--- src/rtl/sha_word_window.sv ---
// sha_word_window
//   Sliding window of SHA-256 message-schedule words. Slot 0 is the oldest
//   word and slot DEPTH-1 the newest. Supports shift-in, indexed load,
//   synchronous clear, a saturating fill count and four fixed schedule taps.
//
// Ports
//   CLK        rising-edge clock
//   RST        asynchronous reset, active-low
//   clear      synchronous clear of window and fill count (highest priority)
//   shift      shift data_i into the newest slot (beats load)
//   load       write data_i into slot load_idx (ignored if load_idx >= DEPTH)
//   load_idx   slot index for load
//   data_i     write data for shift or load
//   rd_idx     read index
//   rd_data_o  combinational read of slot rd_idx (0 when out of range)
//   tap_*_o    slot contents at TAP_A..TAP_D
//   count_o    saturating count of words shifted in since reset/clear
//   full_o     registered (count_o == DEPTH)
//   drop_o     registered one-cycle pulse per shift that discards the oldest word
module sha_word_window #(
  parameter int unsigned WIDTH = 32,
  parameter int unsigned DEPTH = 16,
  parameter int unsigned IDX_W = 4,
  parameter int unsigned TAP_A = 0,
  parameter int unsigned TAP_B = 1,
  parameter int unsigned TAP_C = 9,
  parameter int unsigned TAP_D = 14
) (
  input  logic             CLK,
  input  logic             RST,
  input  logic             clear,
  input  logic             shift,
  input  logic             load,
  input  logic [IDX_W-1:0] load_idx,
  input  logic [WIDTH-1:0] data_i,
  input  logic [IDX_W-1:0] rd_idx,
  output logic [WIDTH-1:0] rd_data_o,
  output logic [WIDTH-1:0] tap_a_o,
  output logic [WIDTH-1:0] tap_b_o,
  output logic [WIDTH-1:0] tap_c_o,
  output logic [WIDTH-1:0] tap_d_o,
  output logic [IDX_W:0]   count_o,
  output logic             full_o,
  output logic             drop_o
);

  if (TAP_A >= DEPTH || TAP_B >= DEPTH || TAP_C >= DEPTH || TAP_D >= DEPTH) begin : g_bad_tap
    $fatal(1, "sha_word_window: tap index outside 0..DEPTH-1");
  end
  if ((64'd1 << IDX_W) < 64'(DEPTH)) begin : g_bad_idx
    $fatal(1, "sha_word_window: 2**IDX_W < DEPTH");
  end
  if (DEPTH < 2 || DEPTH > 64) begin : g_bad_depth
    $fatal(1, "sha_word_window: DEPTH outside 2..64");
  end

  localparam logic [IDX_W:0] CNT_FULL = DEPTH[IDX_W:0];

  logic [WIDTH-1:0] slot_q [DEPTH];
  logic [WIDTH-1:0] slot_d [DEPTH];
  logic [IDX_W:0]   count_q, count_d;
  logic             full_q, full_d;
  logic             drop_q, drop_d;

  always_comb begin
    slot_d  = slot_q;
    count_d = count_q;
    drop_d  = 1'b0;
    if (clear) begin
      for (int unsigned i = 0; i < DEPTH; i++) slot_d[i] = '0;
      count_d = '0;
    end else if (shift) begin
      for (int unsigned i = 0; i < DEPTH - 1; i++) slot_d[i] = slot_q[i+1];
      slot_d[DEPTH-1] = data_i;
      // full_q mirrors count_q == DEPTH, so it doubles as the saturation flag
      if (full_q) drop_d = 1'b1;
      else        count_d = count_q + 1'b1;
    end else if (load) begin
      // Out-of-range indices match no slot and therefore write nothing
      for (int unsigned i = 0; i < DEPTH; i++) begin
        if (load_idx == i[IDX_W-1:0]) slot_d[i] = data_i;
      end
    end
    full_d = (count_d == CNT_FULL);
  end

  always_ff @(posedge CLK or negedge RST) begin
    if (!RST) begin
      for (int unsigned i = 0; i < DEPTH; i++) slot_q[i] <= '0;
      count_q <= '0;
      full_q  <= 1'b0;
      drop_q  <= 1'b0;
    end else begin
      for (int unsigned i = 0; i < DEPTH; i++) slot_q[i] <= slot_d[i];
      count_q <= count_d;
      full_q  <= full_d;
      drop_q  <= drop_d;
    end
  end

  always_comb begin
    rd_data_o = '0;
    for (int unsigned i = 0; i < DEPTH; i++) begin
      if (rd_idx == i[IDX_W-1:0]) rd_data_o = slot_q[i];
    end
  end

  assign tap_a_o = slot_q[TAP_A];
  assign tap_b_o = slot_q[TAP_B];
  assign tap_c_o = slot_q[TAP_C];
  assign tap_d_o = slot_q[TAP_D];
  assign count_o = count_q;
  assign full_o  = full_q;
  assign drop_o  = drop_q;

endmodule

--- config.mk ---
export PLATFORM = ihp-sg13g2
export DESIGN_NAME = sha_word_window
export DESIGN_NICKNAME = d
export VERILOG_FILES = /design/src/rtl/sha_word_window.sv
export SDC_FILE = /design/constraint.sdc
export NUM_CORES = 1
export LEC_CHECK = 0
export ABC_AREA = 0
export BUFFER_PORTS_ARGS = -buffer_cell sg13g2_buf_2
export CORE_ASPECT_RATIO = 0.8
export CORE_MARGIN = 24
export CORE_UTILIZATION = 55
export DETAILED_ROUTE_END_ITERATION = 6
export PLACE_DENSITY = 0.77
export REMOVE_ABC_BUFFERS = 1
export SLEW_MARGIN = 20
export SYNTH_ARGS = -nofsm -noshare
export SYNTH_HDL_FRONTEND = slang
export SYNTH_SLANG_ARGS = --single-unit
export TNS_END_PERCENT = 1
--- constraint.sdc ---
create_clock -name CLK -period 1.15 [get_ports CLK]
set_clock_uncertainty 0.15 [all_clocks]
set_input_delay 0.115 -clock CLK [delete_from_list [all_inputs] [get_ports CLK]]
set_output_delay 0.115 -clock CLK [all_outputs]
set_load 0.02 [all_outputs]
* Word-level counts from Yosys, hierarchy flattened
Index checks and enable logic that the tools add are counted.
** Cells by class
- Add/sub/neg operators :: 1
- Equality and inequality tests :: 31
- Muxes and demuxes :: 41
- Reduce and logical (&&, ||, !) cells :: 35
** Operator list (count)
- 512-bit 2-to-1 mux :: 3
- 32-bit 2-to-1 mux :: 32
- 4-bit equality test, second input constant :: 16
- 3-bit nonzero test :: 17
- 4-bit by 3-bit equality test with 1-bit output, second input constant :: 8
- 2-bit AND reduction :: 16
- 4-bit by 2-bit equality test with 1-bit output, second input constant :: 4
- 5-bit 2-to-1 mux :: 3
- 4-bit by 1-bit equality test with 1-bit output, second input constant :: 2
- 4-bit logical NOT :: 2
- 5-bit by 1-bit adder with 5-bit output, second input constant :: 1
- 5-bit equality test, second input constant :: 1
- 1-bit 2-to-1 mux :: 3
** Word-level totals
- Flip-flop bits (word level) :: 519
- Input bits :: 45
- Output and inout bits :: 167
- Word-level logic and storage cells :: 127

* Longest topological paths before layout
Gate-level depths: netlist (run 1).
- Word-level depth :: 17
- Gate-level depth with buffers :: 9
- Depth with buffers taken out :: 5

* Worst setup path after synthesis (run 1)
No wires, ideal clock.
- Path type :: input port to output port
- Start point :: in rd_idx[2]
- End point :: out rd_data_o[7]
- Data arrival time :: 0.973 ns
- Data required time :: 0.885 ns
- Slack :: -0.088 ns
- Stages on the path :: 9
- Buffers on the path :: 4
- Cell sequence :: buf_8 buf_16 buf_16 buf_8 nand2_1 a21oi_1 a21o_1 a221oi_1 nand4_1
** Between the ends
- Longest elaborated chain between the ends :: 17
- Elaborated cells on any way between the ends :: 32
- Those cells by class :: eq/ne (15); mux (16); reduce/logical (1)
** Ends and longest elaborated chain
- start, declared :: line 36 : input logic [IDX_W-1:0] rd_idx,
- 4-bit logical NOT :: line 104 : if (rd_idx == i[IDX_W-1:0]) rd_data_o = slot_q[i];
- 32-bit 2-to-1 mux (15 in series) :: line 104
- 32-bit 2-to-1 mux * :: line 104
- end, declared :: line 37 : output logic [WIDTH-1:0] rd_data_o,
Mark *: on every way between the ends. The rest lies on a longest branch, timed or not.

* Worst setup path after layout (run 1)
- Start point :: in rd_idx[1]
- End point :: out rd_data_o[23]
Same word-level chain as after synthesis.

==> results.py, run 1 <==
metrics = {
    "outcome": {
        "run_status": "finished, violations left",
        "violations_in_the_final_reports": "max-fanout violations, negative setup slack",
    },
    "die": {
        "overall_die_width_um": 396.5,
        "standard_cell_row_count": 73,
        "placeableCoreArea_mm2": 0.09616,
        "initial_utilization_pct": 55.58,
        "floorplan.die.height_um": 326.8,
        "io_pins": 212,
        "tap_cells": 0,
        "die_ar_mm2": 0.1296,
    },
    "layout": {
        "num_antenna_cells": 0,
        "layout.area.seq_mm2": 0.02547,
        "multi_input_area_mm2": 0.02094,
        "layout.cells.non_filler": 4028,
        "final_layout_size_suffix_gt1_share_pct": 22.94,
        "final.fill_count": 4177,
        "area_growth_pct": 23.12,
        "nets": 4059,
        "fraction_of_the_core_area_covered_by_cells_at_the_end_of_the_flow_pct": 68.43,
    },
    "placement": {
        "detailed_placement_hpwl_um": 119900,
        "routabilityCongestion": 0.5844,
        "numPlacedInstances": 3897,
        "io_buffer_count": 211,
    },
    "synthesis": {
        "synthesized_area_fraction_occupied_by_ao_oa_aoi_and_oai_cells_pct": 22.46,
        "synth_simple_gate_area_share_pct": 12.59,
        "post_synth_num_cell_types": 37,
        "syn-instance-count": 3232,
        "synth_seq_area_share_pct": 47.58,
        "synthesis.area_mm2": 0.05344,
        "ys_dominant_reg_cell": "sg13g2_dfrbpq_1",
        "synth_xor_area_share_pct": 0.1086,
        "yosys_register_bits": 519,
        "largest_family_of_logic_cells_by_synthesized_area": "compound AO/OA/AOI/OAI gates",
        "multiplexer_share_of_the_synthesized_area_pct": 3.840,
        "synth_area_per_cell_um2": 16.54,
        "ys_warn_count": 1,
    },
    "critical_path": {
        "worst-path-max-fanout": 7,
        "critical_path.startpoint": "rd_idx[1]",
        "timing.setup.critical_path_class": "input port to output pin",
        "slack_of_the_worst_reg_to_reg_path_ns": 0.10,
        "critPathCaptureType": "output pin",
        "worst_setup_path_start_kind": "input port",
        "rr_worst_depth": 6,
        "timing.critical_path.arrival_ns": 1.37,
        "worst-endpoint-required_ns": 0.88,
        "rr_endpoint": "full_o",
        "crit-reg2reg-launch": "full_o",
    },
    "sta": {
        "clock.fmax_mhz": 612.7,
        "rsz0062_at_grt": "true",
        "period_share_pct": 141.9,
        "max_fanout_violation_count": 1,
        "final_max_slew_viol_count": 0,
        "timing_worst_slew_pin_value_ns": 0.3304,
        "post-route-worst-setup-slack_ns": -0.4822,
        "timing.slew.headroom_pct": 86.82,
        "setup_violations": 41,
        "hold_violations": 0,
        "final.min_clock_period_ns": 1.632,
    },
    "min_path": {
        "min_to": "slot_q[20]",
        "hold-path-cell-count": 4,
        "worstHoldPathType": "input port to flop",
        "min-delay-start": "clear",
    },
    "power_and_ir_drop": {
        "static-leakage-power_uw": 2.554,
        "ir_worst_vdd_mv": 11.02,
        "power.density_cell_area_mw_per_mm2": 793.9,
    },
    "global_routing": {
        "grt_antenna_before_repair": 0,
        "vias_in_the_first_global_route": 27994,
        "grt_start_max_net_pins": 17,
        "total_routing_usage_gr_pct": 15.14,
        "grt-ovfl-total": 0,
        "grt_pass1_wl_um": 227000,
    },
    "route": {
        "first_iter_violations": 2937,
        "detail_route.vias_per_cell": 7.301,
        "routed-via-count": 29410,
        "drt_drc_violations_left": 0,
        "finalWirelength_um": 156400,
        "drtPass1Iterations": 5,
        "antenna_left": 0,
        "avg_wl_per_cell_um": 38.83,
    },
    "run": {
        "timing.max_cap.violations": 0,
    },
    "cts": {
        "worst_setup_hold_path_clk_slew_ns": 0.02,
        "cts_num_sinks": 519,
        "clk_root_buffer_cell": "sg13g2_buf_16",
        "ctsLongestPathBuffers": 3,
        "worstSkewPairLatency_ns": 0.34,
        "h-tree-depth": 4,
        "cts-buffers-inserted": 82,
        "cts_tree": "built",
        "post_cts.repair.setup_buffers": 0,
    },
}
==> metrics by stage <==
step / hold WS, ns / TNS [ns] / power [µW] / area [µm²] / setup WS [ns]
finish: 0.1277 / -11.93 / 52240 / 65800 / -0.4822
global route: 0.1210 / -14.54 / 53250 / 65800 / -0.5838
CTS: 0.1046 / -12.36 / 51860 / 65700 / -0.4876
detailed placement: 0.1364 / -133.21 / 33750 / 60520 / -0.5975
global placement: 0.1292 / -105.27 / 33480 / 60480 / -0.6098
floorplan: 0.01772 / -4331.44 / 29830 / 46440 / -8.983
==> cell families after synthesis <==
group           after synthesis
compound gates             1273
xor+xnor                      4
buf+inv                     498
flops                       519
mux                         101
simple gates                837
==> Yosys cell counts (all sizes together), types with 8 or more instances <==
| cell type | n | share of area [%] |
|---|---|---|
| nor2 | 394 | 5.4 |
| a21oi | 878 | 15 |
| mux2 | 90 | 3.1 |
| and2 | 58 | 0.98 |
| buf | 468 | 13 |
| a21o | 10 | 0.24 |
| nor2b | 31 | 0.57 |
| nand3 | 44 | 0.75 |
| mux4 | 11 | 0.78 |
| a221oi | 34 | 0.92 |
| o21ai | 219 | 3.7 |
| a22oi | 132 | 2.7 |
| dfrbpq | 519 | 48 |
| or2 | 9 | 0.15 |
| nand2 | 198 | 2.7 |
| nand2b | 63 | 1.1 |
| inv | 30 | 0.32 |
| nand4 | 15 | 0.31 |
| nor3 | 8 | 0.19 |
==> cell type report <==
| type | count | share of cell area (%) |
|---|---|---|
| Clock inverter | 1 | 0.008272 |
| Timing Repair Buffer | 1166 | 22.52 |
| Inverter | 30 | 0.2647 |
| Sequential cell | 519 | 38.70 |
| Multi-Input combinational cell | 2215 | 31.82 |
| Clock buffer | 97 | 6.687 |
==> worst max-delay path: stages <==
cell,delay (ns)
sg13g2_buf_2,0.12
sg13g2_buf_2,0.15
sg13g2_nor2_2,0.06
sg13g2_buf_2,0.10
sg13g2_and2_1,0.11
sg13g2_a221oi_1,0.14
sg13g2_a21o_1,0.12
sg13g2_nand4_1,0.22
sg13g2_buf_2,0.15
sg13g2_buf_8,0.08
==> how the worst max path moves through the flow <==
stage | endpoint
finish | rd_data_o[23]
global route | rd_data_o[14]
CTS | rd_data_o[14]
detailed placement | rd_data_o[27]
global placement | rd_data_o[27]
floorplan | slot_q[384]
==> where the power goes <==
part	switching (µW)	internal (µW)	total [µW]
registers	1030	26400	27500
logic	3620	2930	6550
clock network	5980	12200	18200
total	10600	41600	52200
==> flip-flops by register name (all words and copies together), names as in the netlist <==
name,flops
slot_q,384
tap_a_o,32
tap_b_o,32
tap_c_o,32
tap_d_o,32
count_o,5
drop_o,1
full_o,1
==> timing repair <==
item,4_1_cts,5_1_grt
resized for setup,57,30
hold buffers,33,0
pin swaps,29,16
hold endpoints to repair,110,0
setup endpoints to repair,60,58
==> layout by cell type, fill, tap and decap left out, types with 5 or more instances in the layout <==
| cell type | netlist | routed |
|---|---|---|
| sg13g2_a21oi_1 | 878 | 873 |
| sg13g2_dfrbpq_1 | 519 | 497 |
| sg13g2_buf_2 | 55 | 398 |
| sg13g2_nor2_1 | 387 | 385 |
| sg13g2_buf_1 | 136 | 379 |
| sg13g2_buf_8 | 141 | 232 |
| sg13g2_o21ai_1 | 219 | 219 |
| sg13g2_nand2_1 | 197 | 196 |
| sg13g2_a22oi_1 | 132 | 132 |
| sg13g2_buf_16 | 7 | 118 |
| sg13g2_buf_4 | 129 | 103 |
| sg13g2_mux2_1 | 90 | 90 |
| sg13g2_nand2b_1 | 59 | 59 |
| sg13g2_and2_1 | 58 | 53 |
| sg13g2_nand3_1 | 44 | 44 |
| sg13g2_a221oi_1 | 34 | 34 |
| sg13g2_dlygate4sd3_1 | 0 | 33 |
| sg13g2_inv_1 | 27 | 25 |
| sg13g2_dfrbpq_2 | 0 | 22 |
| sg13g2_nor2b_1 | 25 | 19 |
| sg13g2_nand4_1 | 15 | 15 |
| sg13g2_nor2b_2 | 6 | 12 |
| sg13g2_mux4_1 | 11 | 11 |
| sg13g2_a21o_1 | 10 | 10 |
| sg13g2_nor2_2 | 7 | 9 |
| sg13g2_or2_1 | 9 | 9 |
| sg13g2_inv_2 | 3 | 6 |
| sg13g2_and2_2 | 0 | 5 |
| sg13g2_nor3_2 | 4 | 5 |
| sg13g2_a21oi_2 | 0 | 5 |
==> metal layers <==
layer   share of wire, %  GRT usage (%)  vias up  wire, µm
Metal3                43          23.70     2171     67900
Metal4                10          2.109      105     16240
Metal5              0.64        0.05455        -      1005
Metal2                46          36.18    13954     71280
Metal1                 -              -    13180         -
Note: power is estimated with default switching activity, not from simulation.
==> run 2: changes to the inputs <==
--- a/config.mk
+++ b/config.mk
@@ -11,7 +11,7 @@
 export CORE_MARGIN = 24
 export CORE_UTILIZATION = 55
 export DETAILED_ROUTE_END_ITERATION = 6
-export PLACE_DENSITY = 0.77
+export PLACE_DENSITY = 0.74
 export REMOVE_ABC_BUFFERS = 1
 export SLEW_MARGIN = 20
 export SYNTH_ARGS = -nofsm -noshare
==> constraint.sdc (replaced) <==
create_clock -name CLK -period 1.9 [get_ports CLK]
set_clock_uncertainty 0.15 [all_clocks]
set_input_delay 0.19 -clock CLK [delete_from_list [all_inputs] [get_ports CLK]]
set_output_delay 0.19 -clock CLK [all_outputs]
set_load 0.005 [all_outputs]
==> run 2 against run 1 <==
The run ends with max-fanout violations unresolved. Design area decreased by 11%. Largest power group unchanged. Non-clock buffer count decreased by 316. Combinational power decreased by 55%. Sequential share of layout area increased by 4.6 points. First-iteration DRC count decreased by 10%. Critical path depth decreased by 1. Clock-buffer cell count unchanged. Sequential power decreased by 39%. Utilization decreased by 7.3 points. Clock power decreased by 40%.
==> results.py, run 2 (same netlist as run 1, synthesis figures left out) <==
metrics = {
    "die": {
        "die_ar_mm2": 0.1296,
        "overall_die_width_um": 396.5,
        "floorplan.die.height_um": 326.8,
        "standard_cell_row_count": 73,
        "io_pins": 212,
        "initial_utilization_pct": 55.58,
        "tap_cells": 0,
        "placeableCoreArea_mm2": 0.09616,
    },
    "layout": {
        "layout.cells.non_filler": 3712,
        "layout_common_cells": "sg13g2_a21oi_1 (878), sg13g2_dfrbpq_1 (519), sg13g2_buf_1 (432)",
        "final_area_mm2": 0.05878,
        "area_growth_pct": 9.988,
        "leading_cell_type_in_the_layout_fill_and_taps_excluded": "sg13g2_a21oi_1",
        "nets": 3743,
        "largest_register_ff_count": 384,
        "fraction_of_the_core_area_covered_by_cells_at_the_end_of_the_flow_pct": 61.13,
        "final_layout_size_suffix_gt1_share_pct": 13.93,
        "regMostFlops": "slot_q",
        "num_antenna_cells": 0,
    },
    "power_and_ir_drop": {
        "power.share.combinational_pct": 9.5,
        "share_seq_of_total_power_pct": 54.5,
        "power.density_cell_area_mw_per_mm2": 520.4,
        "static-leakage-power_uw": 2.770,
        "power_internal_uw": 24570,
        "switching_power_uw": 6015,
        "p_clk_share_pct": 35.9,
        "p_sw_share_pct": 19.66,
        "ir_worst_vdd_mv": 8.837,
    },
    "global_routing": {
        "grt_pass1_wl_um": 212500,
        "grt_start_max_net_pins": 17,
        "grt-ovfl-total": 0,
        "total_routing_usage_gr_pct": 14.17,
        "grt_antenna_before_repair": 0,
        "vias_in_the_first_global_route": 26244,
    },
    "sta": {
        "rsz0062_at_grt": "true",
        "period_share_pct": 98.27,
        "final.min_clock_period_ns": 1.867,
        "setup_violations": 0,
        "post-route-worst-setup-slack_ns": 0.03284,
        "hold_violations": 0,
        "final_max_slew_viol_count": 0,
        "timing.slew.headroom_pct": 76.33,
        "clock.fmax_mhz": 535.6,
        "timing_worst_slew_pin_value_ns": 0.5934,
        "max_fanout_violation_count": 1,
    },
    "critical_path": {
        "crit-reg2reg-launch": "full_o",
        "critPathCaptureType": "output pin",
        "worst_setup_path_start_kind": "input port",
        "worst-path-max-fanout": 8,
        "slack_of_the_worst_reg_to_reg_path_ns": 0.82,
        "timing.critical_path.arrival_ns": 1.53,
        "rr_worst_depth": 5,
        "worst-endpoint-required_ns": 1.56,
        "rr_endpoint": "full_o",
        "timing.setup.critical_path_class": "input port to output pin",
    },
    "route": {
        "avg_wl_per_cell_um": 39.32,
        "finalWirelength_um": 146000,
        "detail_route.vias_per_cell": 7.438,
        "first_iter_violations": 2629,
        "antenna_left": 0,
        "routed-via-count": 27608,
        "drtPass1Iterations": 5,
        "drt_drc_violations_left": 0,
    },
    "cts": {
        "worstSkewPairLatency_ns": 0.33,
        "ctsLongestPathBuffers": 3,
        "cts_num_sinks": 519,
        "cts-buffers-inserted": 82,
        "clk_root_buffer_cell": "sg13g2_buf_16",
        "worst_setup_hold_path_clk_slew_ns": 0.02,
        "cts_tree": "built",
        "h-tree-depth": 4,
    },
    "placement": {
        "detailed_placement_hpwl_um": 112800,
        "io_buffer_count": 211,
        "pre_cts_slack_ns": -0.01372,
        "placed_cell_area_mm2": 0.05371,
        "numPlacedInstances": 3578,
        "routabilityCongestion": 0.5401,
    },
    "min_path": {
        "worstHoldPathType": "input port to asynchronous set/reset pin",
    },
    "outcome": {
        "violations_in_the_final_reports": "max-fanout violations",
        "run_status": "finished, violations left",
    },
    "run": {
        "timing.max_cap.violations": 0,
    },
}
==> run 2: final cells by class <==
class                      instances  area, µm²
clock buffer                      97       4400
sequential                       519      25430
clock inverter                     1      5.443
inverter                          30      168.7
fill                            4811      37380
timing repair buffer             850       7916
multi-input combinational       2215      20870
==> run 2: how the worst max path moves through the flow <==
stage	to	slack [ns]	cells past startpoint	startpoint
finish	rd_data_o[4]	0.03	9	rd_idx[3]
detailed placement	rd_data_o[15]	-0.01	9	rd_idx[0]
floorplan	slot_q[384]	-8.31	3	shift
global placement	rd_data_o[12]	0.02	9	rd_idx[0]
CTS	rd_data_o[15]	0.007	9	rd_idx[0]
global route	rd_data_o[12]	-0.03	10	rd_idx[3]
==> run 2: what timing repair did <==
item | in CTS | in global routing
hold buffers | 32 | 0
pin swaps | 0 | 5
endpoints found under the setup margin | 2 | 24
setup buffers | 0 | 4
hold endpoints to repair | 39 | 0
resized for setup | 2 | 27
==> run 2: through the flow <==
stage | total power [µW] | hold slack [ns] | TNS (ns)
6_report | 30590 | 0.06160 | 0
3_5_place_dp | 19530 | 0.1380 | -0.01372
5_1_grt | 31220 | 0.008104 | -0.06461
3_3_place_gp | 19420 | 0.1322 | 0
2_1_floorplan | 17870 | 0.09272 | -3982.33
4_1_cts | 30410 | 0.01369 | 0
==> run 2: routing by layer <==
layer | global-route usage, % | wire length (µm) | share of wire (%) | vias to the layer above
Metal1 | - | - | - | 12522
Metal4 | 1.158 | 13250 | 9.1 | 92
Metal5 | 0.1325 | 931 | 0.64 | -
Metal2 | 33.10 | 64940 | 44 | 13150
Metal3 | 23.33 | 66830 | 46 | 1844
==> run 2: power by group through the flow <==
stage	sequential, µW	combinational (µW)	clock [µW]
after global placement	16700	2710	0
after floorplan	16500	1410	0
final	16700	2920	11000
after detailed placement	16700	2790	0
after CTS	16600	2860	10900
after global routing	16700	3160	11300
==> run 2: critical path: stages <==
cell and delay, ns:
sg13g2_buf_2 0.15, sg13g2_buf_1 0.15, sg13g2_nor2_2 0.30, sg13g2_buf_4 0.21, sg13g2_a221oi_1 0.09, sg13g2_a21oi_1 0.14
sg13g2_nand2_1 0.09, sg13g2_nand3_1 0.09, sg13g2_buf_2 0.10
==> run 3: changes to the inputs <==
--- a/config.mk
+++ b/config.mk
@@ -9,9 +9,9 @@
 export BUFFER_PORTS_ARGS = -buffer_cell sg13g2_buf_2
 export CORE_ASPECT_RATIO = 0.8
 export CORE_MARGIN = 24
-export CORE_UTILIZATION = 55
+export CORE_UTILIZATION = 40
 export DETAILED_ROUTE_END_ITERATION = 6
-export PLACE_DENSITY = 0.74
+export PLACE_DENSITY = 0.56
 export REMOVE_ABC_BUFFERS = 1
 export SLEW_MARGIN = 20
 export SYNTH_ARGS = -nofsm -noshare
==> run 3 against run 2 <==
The flow finishes with violations (max-fanout violations, negative setup slack). Die area grew 32%. First-iteration DRC count is 29% lower. Sequential share of layout area down 0.74 points. Via count shrank 4.6%. Non-clock buffer count up 38. Combinational power rose by 5%. Design area is 1.8% higher. Critical path type unchanged. Largest power group unchanged. Highest routed layer unchanged.
==> results.py, run 3 (same netlist as run 1, synthesis figures left out) <==
metrics = {
    "outcome": {
        "run_status": "finished, violations left",
        "violations_in_the_final_reports": "max-fanout violations, negative setup slack",
    },
    "critical_path": {
        "timing.setup.critical_path_class": "input port to output pin",
        "worst-path-max-fanout": 8,
        "worst-endpoint-required_ns": 1.56,
        "critPathCaptureType": "output pin",
        "timing.critical_path.arrival_ns": 1.57,
        "worst_setup_path_start_kind": "input port",
    },
    "power_and_ir_drop": {
        "ir_worst_vdd_mv": 8.027,
        "power.density_cell_area_mw_per_mm2": 515.3,
        "static-leakage-power_uw": 4.871,
    },
    "route": {
        "finalWirelength_um": 154900,
        "avg_wl_per_cell_um": 41.31,
        "routed-via-count": 26342,
        "antenna_left": 0,
        "drt_drc_violations_left": 0,
        "detail_route.vias_per_cell": 7.025,
        "first_iter_violations": 1870,
        "drtPass1Iterations": 5,
    },
    "sta": {
        "timing_worst_slew_pin_value_ns": 0.8116,
        "final.min_clock_period_ns": 1.908,
        "final_max_slew_viol_count": 0,
        "clock.fmax_mhz": 524.1,
        "setup_violations": 1,
        "max_fanout_violation_count": 1,
        "rsz0062_at_grt": "true",
        "timing.slew.headroom_pct": 67.63,
        "period_share_pct": 100.4,
        "post-route-worst-setup-slack_ns": -0.008203,
        "hold_violations": 0,
        "final.setup.tns_ns": -0.008203,
    },
    "layout": {
        "nets": 3781,
        "area_growth_pct": 11.91,
        "layout_common_cells": "sg13g2_a21oi_1 (878), sg13g2_dfrbpq_1 (518), sg13g2_buf_1 (407)",
        "num_antenna_cells": 0,
        "final.fill_count": 7765,
        "largest_register_ff_count": 384,
        "fraction_of_the_core_area_covered_by_cells_at_the_end_of_the_flow_pct": 45.57,
        "leading_cell_type_in_the_layout_fill_and_taps_excluded": "sg13g2_a21oi_1",
        "layout.cells.non_filler": 3750,
        "final_layout_size_suffix_gt1_share_pct": 15.36,
        "regMostFlops": "slot_q",
    },
    "cts": {
        "cts_num_sinks": 519,
        "ctsLongestPathBuffers": 3,
        "cts_tree": "built",
        "worstSkewPairLatency_ns": 0.34,
        "clk_root_buffer_cell": "sg13g2_buf_16",
        "cts-buffers-inserted": 82,
        "worst_setup_hold_path_clk_slew_ns": 0.02,
        "h-tree-depth": 4,
    },
    "min_path": {
        "worstHoldPathType": "input port to asynchronous set/reset pin",
    },
    "global_routing": {
        "grt-ovfl-total": 0,
        "vias_in_the_first_global_route": 26029,
        "grt_start_max_net_pins": 17,
        "grt_pass1_wl_um": 220800,
        "total_routing_usage_gr_pct": 11.41,
        "grt_antenna_before_repair": 0,
    },
    "placement": {
        "io_buffer_count": 211,
        "detailed_placement_hpwl_um": 121200,
        "routabilityCongestion": 0.5287,
        "numPlacedInstances": 3617,
    },
    "die": {
        "standard_cell_row_count": 85,
        "floorplan.die.height_um": 374.9,
        "tap_cells": 0,
        "placeableCoreArea_mm2": 0.1312,
        "io_pins": 212,
        "overall_die_width_um": 456.7,
        "initial_utilization_pct": 40.72,
        "die_ar_mm2": 0.1712,
    },
    "run": {
        "timing.max_cap.violations": 0,
    },
}
==> run 3: cell types whose count changed in the layout (fill, tap and decap cells not counted) <==
cell,previous run,this run
sg13g2_dfrbpq_2,0,1
sg13g2_buf_1,432,407
sg13g2_nor2b_2,8,7
sg13g2_dfrbpq_1,519,518
sg13g2_and2_2,4,1
sg13g2_nor2_2,8,7
sg13g2_and2_1,54,57
sg13g2_buf_8,35,75
sg13g2_buf_4,39,45
sg13g2_buf_2,311,327
sg13g2_buf_16,98,99
sg13g2_nor2_1,386,387
sg13g2_nor2b_1,23,24
==> run 3: power breakdown <==
part / internal (µW) / switching (µW)
Sequential: 16000 / 680
Clock: 7410 / 3690
Combinational: 1280 / 1780
==> run 3: layout make-up <==
cell class	count	area, µm²	share of cell area, %
Inverter	30	168.7	0.2821
Sequential cell	519	25430	42.51
Timing Repair Buffer	888	8956	14.97
Multi-Input combinational cell	2215	20850	34.87
Clock inverter	1	5.443	0.009101
Clock buffer	97	4400	7.356
==> run 3: per-stage QoR <==
step | hold slack, ns | setup slack (ns) | instance area, µm² | power (µW)
2_1_floorplan | 0.09272 | -8.308 | 46440 | 17870
3_3_place_gp | 0.1351 | -0.1642 | 54700 | 19660
3_5_place_dp | 0.1335 | -0.1819 | 54700 | 19720
4_1_cts | 0.02247 | 0.007782 | 59750 | 30750
5_1_grt | 0.02661 | -0.03469 | 59810 | 31540
6_report | 0.04028 | -0.008203 | 59810 | 30820
==> run 3: worst paths after layout <==
path	endpoint	from	slack [ns]	cells past startpoint
max in group asynchronous	slot_q[330]	RST	0.99	4
hold reg to reg	drop_o	full_o	0.14	1
setup reg to reg	full_o	full_o	0.86	5
min in group CLK	slot_q[254]	shift	0.07	4
hold / removal	slot_q[396]	RST	0.04	2
setup / recovery	rd_data_o[31]	rd_idx[3]	-0.008	11
==> run 3: layer usage <==
metal / wire (µm) / vias to the layer above / GRT usage [%]
Metal3: 77280 / 1023 / 20.59
Metal2: 69950 / 12684 / 24.87
Metal4: 7197 / 34 / 0.4482
Metal5: 501 / - / 0.07090
Metal1: - / 12601 / -
==> run 3: critical path, cell delays in order <==
cell and delay, ns:
sg13g2_buf_4 0.09, sg13g2_buf_8 0.09, sg13g2_buf_8 0.08, sg13g2_nor2_2 0.12
sg13g2_buf_2 0.16, sg13g2_a22oi_1 0.10, sg13g2_inv_1 0.05, sg13g2_a221oi_1 0.16
sg13g2_nand4_1 0.30, sg13g2_buf_1 0.14, sg13g2_buf_2 0.08
==> run 3: repair_timing <==
action | CTS | global route
hold endpoints to repair | 62 | 0
setup buffers | 3 | 0
gates resized for setup | 17 | 15
pin swaps | 4 | 7
hold buffers | 32 | 0
endpoints found under the setup margin | 3 | 14
gates cloned | 0 | 0
